`config.mk`:
```
export PLATFORM = asap7
export DESIGN_NAME = jstk_frame_rx
export DESIGN_NICKNAME = d
export VERILOG_FILES = /design/src/rtl/jstk_frame_rx.sv
export SDC_FILE = /design/constraint.sdc
export NUM_CORES = 1
export LEC_CHECK = 0
export ABC_AREA = 1
export BUFFER_PORTS_ARGS = -buffer_cell BUFx4_ASAP7_75t_R
export CAP_MARGIN = 20
export CORE_ASPECT_RATIO = 0.8
export CORE_MARGIN = 2
export CORE_UTILIZATION = 55
export CORNER = BC
export DETAILED_ROUTE_END_ITERATION = 10
export GPL_ROUTABILITY_DRIVEN = 0
export PLACE_DENSITY = 0.75
export SYNTH_ARGS = -nofsm -noshare
export SYNTH_HDL_FRONTEND = slang
export SYNTH_SLANG_ARGS = --single-unit
export TNS_END_PERCENT = 20
```
`constraint.sdc`:
```
# times in ps, capacitances in fF
create_clock -name CLK -period 240 [get_ports CLK]
set_input_delay 12 -clock CLK [delete_from_list [all_inputs] [get_ports CLK]]
set_output_delay 12 -clock CLK [all_outputs]
set_load 1 [all_outputs]
```
`src/rtl/jstk_frame_rx.sv`:
```
// ----------------------------------------------------------------------------
// jstk_frame_rx
// Receive side of the joystick Bluetooth link, mounted on the car.
// Deserialises the 8N1 UART stream (idle high, LSB first) from the Bluetooth
// module and reassembles 3-byte frames {4'h0, Y[9:0], X[9:0]}, which are sent
// most-significant byte first. The latest good Y/X positions are presented to
// the steering logic together with a one-cycle frame_vld strobe.
//
// Ports
//   CLK        in   system clock, rising edge
//   RST        in   asynchronous reset, active low
//   rx         in   UART serial input, asynchronous to CLK
//   y_pos      out  Y position of the last good frame
//   x_pos      out  X position of the last good frame
//   frame_vld  out  one-cycle pulse when y_pos/x_pos update
//   frame_err  out  one-cycle pulse when a frame is discarded
//   busy       out  byte in flight or frame partially assembled
//
// Bit FSM
//   state  | meaning
//   IDLE   | line idle, waiting for a falling edge on the synchronised rx
//   START  | waiting half a bit to confirm the start bit
//   DATA   | sampling 8 data bits at mid-bit, LSB first
//   STOP   | sampling the stop bit
//   BREAK  | framing error seen, waiting for the line to return high
// ----------------------------------------------------------------------------
module jstk_frame_rx #(
   parameter int CLK_FREQ     = 100_000_000,
   parameter int BAUD         = 9600,
   parameter int TIMEOUT_BITS = 20
) (
   input  logic       CLK,
   input  logic       RST,
   input  logic       rx,
   output logic [9:0] y_pos,
   output logic [9:0] x_pos,
   output logic       frame_vld,
   output logic       frame_err,
   output logic       busy
);

   localparam int CPB      = CLK_FREQ / BAUD;
   localparam int HALF     = CPB / 2;
   localparam int TMO_CLKS = TIMEOUT_BITS * CPB;
   localparam int TW       = $clog2(CPB + 1);
   localparam int TOW      = $clog2(TMO_CLKS + 1);

   localparam logic [TW-1:0]  BIT_LOAD   = TW'(CPB - 1);
   // The edge-detect cycle already consumed one clock of the half bit.
   localparam logic [TW-1:0]  START_LOAD = TW'(HALF - 2);
   localparam logic [TOW-1:0] TMO_LOAD   = TOW'(TMO_CLKS - 1);

   localparam logic [2:0] S_IDLE  = 3'd0;
   localparam logic [2:0] S_START = 3'd1;
   localparam logic [2:0] S_DATA  = 3'd2;
   localparam logic [2:0] S_STOP  = 3'd3;
   localparam logic [2:0] S_BREAK = 3'd4;

   logic           rx_meta_q, rx_s_q, rx_s_dly_q;
   logic [2:0]     state_q, state_d;
   logic [TW-1:0]  timer_q, timer_d;
   logic [2:0]     bit_idx_q, bit_idx_d;
   logic [7:0]     shift_q, shift_d;
   logic [1:0]     byte_cnt_q, byte_cnt_d;
   logic [15:0]    frame_q, frame_d;
   logic [TOW-1:0] tmo_q, tmo_d;
   logic [9:0]     y_q, y_d, x_q, x_d;
   logic           vld_q, vld_d, err_q, err_d;
   logic           byte_ok, stop_err;
   logic [23:0]    word;

   always_ff @(posedge CLK or negedge RST) begin
      if (!RST) begin
         rx_meta_q  <= 1'b1;
         rx_s_q     <= 1'b1;
         rx_s_dly_q <= 1'b1;
      end else begin
         rx_meta_q  <= rx;
         rx_s_q     <= rx_meta_q;
         rx_s_dly_q <= rx_s_q;
      end
   end

   always_comb begin
      state_d   = state_q;
      timer_d   = timer_q;
      bit_idx_d = bit_idx_q;
      shift_d   = shift_q;
      byte_ok   = 1'b0;
      stop_err  = 1'b0;
      case (state_q)
         S_IDLE: begin
            if (rx_s_dly_q && !rx_s_q) begin
               state_d = S_START;
               timer_d = START_LOAD;
            end
         end
         S_START: begin
            if (timer_q == '0) begin
               if (!rx_s_q) begin
                  state_d   = S_DATA;
                  timer_d   = BIT_LOAD;
                  bit_idx_d = 3'd0;
               end else begin
                  state_d = S_IDLE;
               end
            end else begin
               timer_d = timer_q - TW'(1);
            end
         end
         S_DATA: begin
            if (timer_q == '0) begin
               shift_d = {rx_s_q, shift_q[7:1]};
               timer_d = BIT_LOAD;
               if (bit_idx_q == 3'd7) begin
                  state_d = S_STOP;
               end else begin
                  bit_idx_d = bit_idx_q + 3'd1;
               end
            end else begin
               timer_d = timer_q - TW'(1);
            end
         end
         S_STOP: begin
            if (timer_q == '0) begin
               if (rx_s_q) begin
                  state_d = S_IDLE;
                  byte_ok = 1'b1;
               end else begin
                  state_d  = S_BREAK;
                  stop_err = 1'b1;
               end
            end else begin
               timer_d = timer_q - TW'(1);
            end
         end
         S_BREAK: begin
            if (rx_s_q) begin
               state_d = S_IDLE;
            end
         end
         default: state_d = S_IDLE;
      endcase
   end

   assign word = {frame_q, shift_q};

   always_comb begin
      byte_cnt_d = byte_cnt_q;
      frame_d    = frame_q;
      tmo_d      = tmo_q;
      y_d        = y_q;
      x_d        = x_q;
      vld_d      = 1'b0;
      err_d      = 1'b0;

      if (stop_err) begin
         byte_cnt_d = 2'd0;
         err_d      = 1'b1;
      end else if (byte_ok) begin
         if (byte_cnt_q == 2'd2) begin
            byte_cnt_d = 2'd0;
            if (word[23:20] == 4'h0) begin
               y_d   = word[19:10];
               x_d   = word[9:0];
               vld_d = 1'b1;
            end else begin
               err_d = 1'b1;
            end
         end else begin
            frame_d    = {frame_q[7:0], shift_q};
            byte_cnt_d = byte_cnt_q + 2'd1;
         end
      end

      // Inter-byte gap timer; reloaded whenever a byte is in flight, so
      // every start bit restarts the gap measurement.
      if (state_q == S_IDLE && byte_cnt_q != 2'd0) begin
         if (tmo_q == '0) begin
            byte_cnt_d = 2'd0;
            err_d      = 1'b1;
            tmo_d      = TMO_LOAD;
         end else begin
            tmo_d = tmo_q - TOW'(1);
         end
      end else begin
         tmo_d = TMO_LOAD;
      end
   end

   always_ff @(posedge CLK or negedge RST) begin
      if (!RST) begin
         state_q    <= S_IDLE;
         timer_q    <= '0;
         bit_idx_q  <= 3'd0;
         shift_q    <= 8'h00;
         byte_cnt_q <= 2'd0;
         frame_q    <= 16'h0000;
         tmo_q      <= '0;
         y_q        <= 10'h000;
         x_q        <= 10'h000;
         vld_q      <= 1'b0;
         err_q      <= 1'b0;
      end else begin
         state_q    <= state_d;
         timer_q    <= timer_d;
         bit_idx_q  <= bit_idx_d;
         shift_q    <= shift_d;
         byte_cnt_q <= byte_cnt_d;
         frame_q    <= frame_d;
         tmo_q      <= tmo_d;
         y_q        <= y_d;
         x_q        <= x_d;
         vld_q      <= vld_d;
         err_q      <= err_d;
      end
   end

   assign y_pos     = y_q;
   assign x_pos     = x_q;
   assign frame_vld = vld_q;
   assign frame_err = err_q;
   assign busy      = (state_q != S_IDLE) | (byte_cnt_q != 2'd0);

endmodule

```
==> metrics.txt, run 1 <==
Ant. Diodes 0; H-tree levels 3; initial DRC count 115; Worst setup SP type flip-flop; CTS tree done; DR top layer M5; fin crit share between 90% and 100%; critical path's most frequent cell AOI21x1; Clock Latency Late Sink approximately 50 ps; Routed WL per cell between 1.5 and 2 µm; GR Util All Layers 6.55%; global-route wire length before repair 2.08 mm; die area 240 µm²; synthesis-to-finish area growth 15.6%; Compound-Gate Fraction of Synth Area 21.6%; Die W 16.8 µm; M4 wire len between 90 and 100 µm; Layout fillers about 690; largest family of logic cells by synthesized area simple AND/OR/NAND/NOR gates; ANT nets after route 0; slowest CP cell DFFASRHQNx1; status complete, no violations; total congestion overflow 0; crit-path max cell delay about 52 ps; worst-path maximum fanout 9; delay-heaviest family, CP simple AND/OR/NAND/NOR gates; Unique masters post-synth 27; Fin Setup TNS 0 ps; io pins 26; CTS Buf Count 9; Mean Syn Cell Area approximately 0.14 µm²; # setup viols final 0; DRC errors left 0; Fin Hold WS 5.29 ps; simple-gate portion of the synthesized area a little under a quarter; largest net degree at the start of global routing 39; CTS root buf BUFx4; crit path DAT around 270 ps; # rows 37; register area share after synthesis a little under half; final critical-path required period 230 ps; IO buf count 25; worst-path cell chain INVx1 > AND3x1 > AOI21x1 > NAND2x1 > BUFx6f > NOR2x1 > AOI21x1; worst vdd ir 4.74 mV; Synth Register Bits 89; fmax approximately 4.3 GHz; relative slew slack a little under three fifths; chip height 14.3 µm; DP HPWL just under 900 µm; Syn Inst Count 503; share of layout cells above drive strength 1 approximately 16%; routed via count between 4k and 5k; RSZ-0062 raised after global routing false; initial core utilization a little under three fifths; LEAKAGE just over 0.04 µW; Fin. Hold Viols 0; HP Class primary input to async pin; TritonRoute pass-1 iters 4; Worst EP required about 280 ps; fin. max-slew vios 0; Reg area approximately 34 µm²; drt total wl ~1.2 mm; Synth warnings 1; length of routed wiring on M2 455 µm; slack of the critical path 9.91 ps; Setup Skew around 3.4 ps; post-synthesis xor/xnor area fraction 1.55%; Worst Path Buf+Inv 2; worst slew pin tran 136 ps; Reg clk slew, reported paths between 15 and 20 ps; adder-cell area share of the yosys netlist 0%; Multi-input gate area 33.3 µm²; # clock sinks 89; Mapped Area 72.4 µm²; CTS Buffer Depth 2; PwrDens between 15000 and 20000 nW/µm²; Layout Nets about 640; MaxCap Viol Count 0; CP endpoint kind flip-flop; core region area ~130 µm²; number of vias per cell 6.48; M3 wire len between 600 and 700 µm; Place WS approximately 8.2 ps; vias in the first global route ~4.4k; critical path class flip-flop to flip-flop
Yosys cell counts:
cell type / count / area, µm²
AND2x2: 10 / 0.875
AND3x1: 6 / 0.525
AND4x1: 1 / 0.102
AO21x1: 33 / 2.89
AOI21x1: 15 / 1.75
BUFx2: 10 / 0.729
BUFx3: 6 / 0.525
BUFx4: 1 / 0.102
BUFx4f: 1 / 0.117
BUFx5: 1 / 0.117
BUFx6f: 1 / 0.146
DFFASRHQNx1: 89 / 33.7
INVx1: 83 / 3.63
INVx2: 1 / 0.0583
NAND2x1: 68 / 5.95
NAND2x2: 2 / 0.292
NAND3x1: 29 / 4.65
NOR2x1: 33 / 2.89
NOR2x2: 2 / 0.292
NOR3x1: 2 / 0.321
OA21x2: 8 / 0.816
OAI21x1: 87 / 10.1
OR2x2: 4 / 0.350
OR4x1: 2 / 0.204
TIEHIx1: 1 / 0.0437
XNOR2x2: 1 / 0.160
XOR2x2: 6 / 0.962
tightest hold or removal path, cell delays in order:
cell	delay, ps
BUFx2	10
BUFx2	11
BUFx2	12
BUFx4	25
stage by stage:
stage / util (%) / area [µm²] / cells / total power (µW)
finish: 65.7 / 83.6 / 713 / 1360
global route: 65.7 / 83.6 / 713 / 1410
global placement: 63.8 / 81.2 / 689 / 1010
detailed placement: 63.8 / 81.2 / 689 / 1020
floorplan: - / 76.2 / 591 / 936
CTS: 65.6 / 83.5 / 713 / 1360
cell type report:
type                       instances  share of cell area [%]
timing repair buffer              52                    6.15
inverter                          84                    4.41
tie                               89                    4.65
multi-input combinational        309                    39.8
sequential                        89                    40.3
tap                               74                    2.58
clock buffer                      12                    1.67
clock inverter                     4                   0.366
worst paths after layout:
check	start	end	slack (ps)	depth (start not counted)
worst max-delay path	state_q[1]$_DFFE_PN0P_	timer_q[10]$_DFFE_PN0P_	10	7
worst min-delay path	RST	tmo_q[1]$_DFF_PN0_	5	4
worst max register to register	state_q[1]$_DFFE_PN0P_	timer_q[10]$_DFFE_PN0P_	10	7
worst min register to register	rx_meta_q$_DFF_PN1_	rx_s_q$_DFF_PN1_	32	1
max in group asynchronous	RST	tmo_q[8]$_DFF_PN0_	157	5
min in group CLK	rx	rx_meta_q$_DFF_PN1_	13	5
layout by cell type (no fill, tap or decap), drive strengths merged:
cell / instances
OA21: 8
AND4: 1
INV: 88
OAI21: 87
AND2: 10
AND3: 6
OR4: 2
DFFASRHQN: 89
XNOR2: 1
OR2: 4
AO21: 33
TIEHI: 89
NOR3: 2
XOR2: 6
NAND2: 70
BUF: 64
NAND3: 29
AOI21: 15
NOR2: 35
logic make-up after synthesis:
family                 after synthesis
other                                1
AND/OR/NAND/NOR                    159
buffers and inverters              104
AO/OA/AOI/OAI                      143
flip-flops                          89
XOR/XNOR                             7
timing repair:
action,CTS,global route
hold buffers,8,0
setup buffers,0,0
setup endpoints to repair,0,36
hold endpoints to repair,56,0
gates resized for setup,0,1
state kept, by name, indices dropped and copies added, names as in the netlist:
| name | cells |
|---|---|
| tmo_q | 18 |
| frame_q | 16 |
| byte_cnt_q | 2 |
| shift_q | 8 |
| rx_s_dly_q | 1 |
| y_pos | 10 |
| state_q | 3 |
| frame_err | 1 |
| rx_s_q | 1 |
| bit_idx_q | 3 |
| rx_meta_q | 1 |
| timer_q | 14 |
| frame_vld | 1 |
| x_pos | 10 |
layer usage:
layer  track usage (%)  vias up
M1                   -     1765
M2                14.8     2626
M3                13.3      200
M4                2.53       29
M5                1.33        0
M6                   0        0
M7                   0        -
where the power goes:
part           switching [µW]  internal [µW]
registers                43.2            424
clock network             194            151
logic                     332            213
(Power assumes the default switching activity.)
==> run 2: changes to the inputs <==
- MAX_ROUTING_LAYER: default -> M5
==> run 2 against run 1 <==
  * Core utilization grew 0.14 points
  * Worst hold slack got worse by 1.3 ps
  * Total power increased by 2.0%
  * Sequential share of layout area down 0.084 points
  * Via count down 2.5%
  * Non-clock buffer count is the same
  * First-iteration DRC count rose by 4.3%
  * Count of clock-buffer cells in the layout is the same
  * Sequential power barely moved
  * Clock skew grew 0.56 ps
  * Largest cell class unchanged
==> metrics.txt, run 2 (same netlist as run 1, synthesis figures left out) <==
status complete, no violations; most used routing layer M2; DRC errors left 0 (unchanged); core region area 127 µm² (unchanged); # clock sinks 89 (unchanged); crit-path max cell delay 52 ps (about the same); commonest cells after routing, fill and taps aside 89 x DFFASRHQNx1, 89 x TIEHIx1, 87 x OAI21x1; io pins 26 (unchanged); RSZ-0062 raised after global routing false; Fin. Hold Viols 0 (unchanged); drt total wl 1.19 mm (-1.4%); Worst setup SP type flip-flop; LEAKAGE 0.0415 µW (+0.46%); die area 240 µm² (unchanged); TritonRoute pass-1 iters 3 (-1); Largest regs tmo_q x18, frame_q x16, timer_q x14; Critical Path Start state_q[1]$_DFFE_PN0P_; postcts setup bufs 0 (unchanged); Multi-input gate area 33.3 µm² (unchanged); fmax 4.36 GHz (+0.28%); worst r2r src state_q[1]$_DFFE_PN0P_; NetSw 580 µW (+1.9%); worst slew pin tran 141 ps (+5.37 ps); Int Pwr 805 µW (+2.1%); M3 usage 12.9% (-0.43 points); worst-path maximum fanout 9 (unchanged); initial DRC count 120 (+4.3%); Worst EP required 276 ps (about the same); FF-to-FF End timer_q[10]$_DFFE_PN0P_; MaxCap Viol Count 0 (unchanged); DP HPWL 855 µm (-1.7%); Fin Hold WS 3.95 ps (-1.34 ps); Place WS 8.14 ps (-0.0158 ps); CTS Buffer Depth 2 (unchanged); GR Util All Layers 8.23% (+1.7 points); critical path's most frequent cell AOI21x1; H-tree levels 3 (unchanged); total congestion overflow 0 (unchanged); # rows 37 (unchanged); ANT nets after route 0 (unchanged); Reg area 33.7 µm² (unchanged); HP Class primary input to async pin; share of layout cells above drive strength 1 16.1% (unchanged); largest net degree at the start of global routing 42 (+7.7%); vias in the first global route 4266 (-3.0%); Layout fillers 683 (-0.44%); slowest CP cell DFFASRHQNx1; Ant. Diodes 0 (unchanged); Clock Latency Late Sink 50 ps (about the same); Gate power share 39.4% (-0.7 points); number of vias per cell 6.32 (-2.5%); crit path DAT 265 ps (about the same); IO buf count 25 (unchanged); critical path class flip-flop to flip-flop; grt M2 use 14.5% (-0.29 points); worst-path cell chain INVx1 > AND3x1 > AOI21x1 > NAND2x1 > BUFx6f > NOR2x1 > AOI21x1; Layout Nets 637 (unchanged); PwrDens 16500 nW/µm² (+1.8%); synthesis-to-finish area growth 15.8%; R2R setup slack 11 ps (about the same); slack of the critical path 10.6 ps (+0.648 ps); Clk pwr share 26.8% (+1.4 points); initial core utilization 56.8% (unchanged); FF-to-FF path depth 7 (unchanged); CTS root buf BUFx4; routed via count 4505 (-2.5%); final critical-path required period 229 ps (-0.648 ps); max reg flops 18 (unchanged); relative slew slack 55.8% (-1.7 points); fin. max-slew vios 0 (unchanged); fin crit share 95.6% (-0.27 points); CTS Buf Count 9 (unchanged); worst vdd ir 7.01 mV (+48%); CP endpoint kind flip-flop; CTS tree done; Switching Share 41.9% (about the same); global-route wire length before repair 2.02 mm (-3.1%); Largest Register tmo_q; Setup Skew 3.92 ps (+0.556 ps); # setup viols final 0 (unchanged); chip height 14.3 µm (unchanged); Die W 16.8 µm (unchanged); Reg clk slew, reported paths 20 ps (about the same); GR Util M4 2.27% (-0.26 points); sequential group share of total power 33.8% (-0.6 points); Fin Setup TNS 0 ps (unchanged); Routed WL per cell 1.67 µm (-1.4%)
## run 2: metal layers
layer  up-vias  wire [µm]
M4          22        101
M3         189        616
M6           0          0
M1        1765          -
M5           0         14
M2        2529        459
M7           -          0
## run 2: critical path, delay by kind of cell (launching register included)
kind / cells / cell delay (ps)
AOI/OAI and AO/OA: 2 / 28
buffers and inverters: 2 / 48
DFF: 1 / 52
and+or+nand+nor: 3 / 85
## run 2: power groups by stage
stage | sequential, µW | clock, µW | combinational [µW]
global placement | 479 | 0 | 535
finish | 468 | 372 | 546
global route | 471 | 391 | 573
CTS | 468 | 373 | 545
floorplan | 481 | 0 | 455
detailed placement | 480 | 0 | 542
## run 2: final cells by class
class | instances | area share (%)
Clock buffer | 12 | 1.79
Timing Repair Buffer | 52 | 6.14
Inverter | 84 | 4.40
Tap cell | 74 | 2.57
Sequential cell | 89 | 40.3
Multi-Input combinational cell | 309 | 39.7
Clock inverter | 4 | 0.452
Tie cell | 89 | 4.65
## run 2: how the worst max path moves through the flow
stage | slack [ps] | end | cells after the start
floorplan | 5 | timer_q[11]$_DFFE_PN0P_ | 8
CTS | 6 | x_pos[5]$_DFFE_PN0P_ | 9
global route | 3 | x_pos[0]$_DFFE_PN0P_ | 9
detailed placement | 8 | x_pos[0]$_DFFE_PN0P_ | 9
finish | 11 | timer_q[10]$_DFFE_PN0P_ | 7
global placement | 11 | x_pos[8]$_DFFE_PN0P_ | 9
## run 2: timing repair
item                                    4_1_cts  5_1_grt
gates resized for setup                       0        1
endpoints found under the setup margin        0       36
hold buffers                                  8        0
hold endpoints to repair                     56        0
## run 2: through the flow
stage                     std cells  total power (µW)  area [µm²]  util [%]
final                           713              1390        83.8      65.8
after global routing            713              1430        83.8      65.8
after global placement          689              1010        81.2      63.8
after detailed placement        689              1020        81.2      63.8
after floorplan                 591               936        76.2         -
after CTS                       713              1390        83.7      65.7
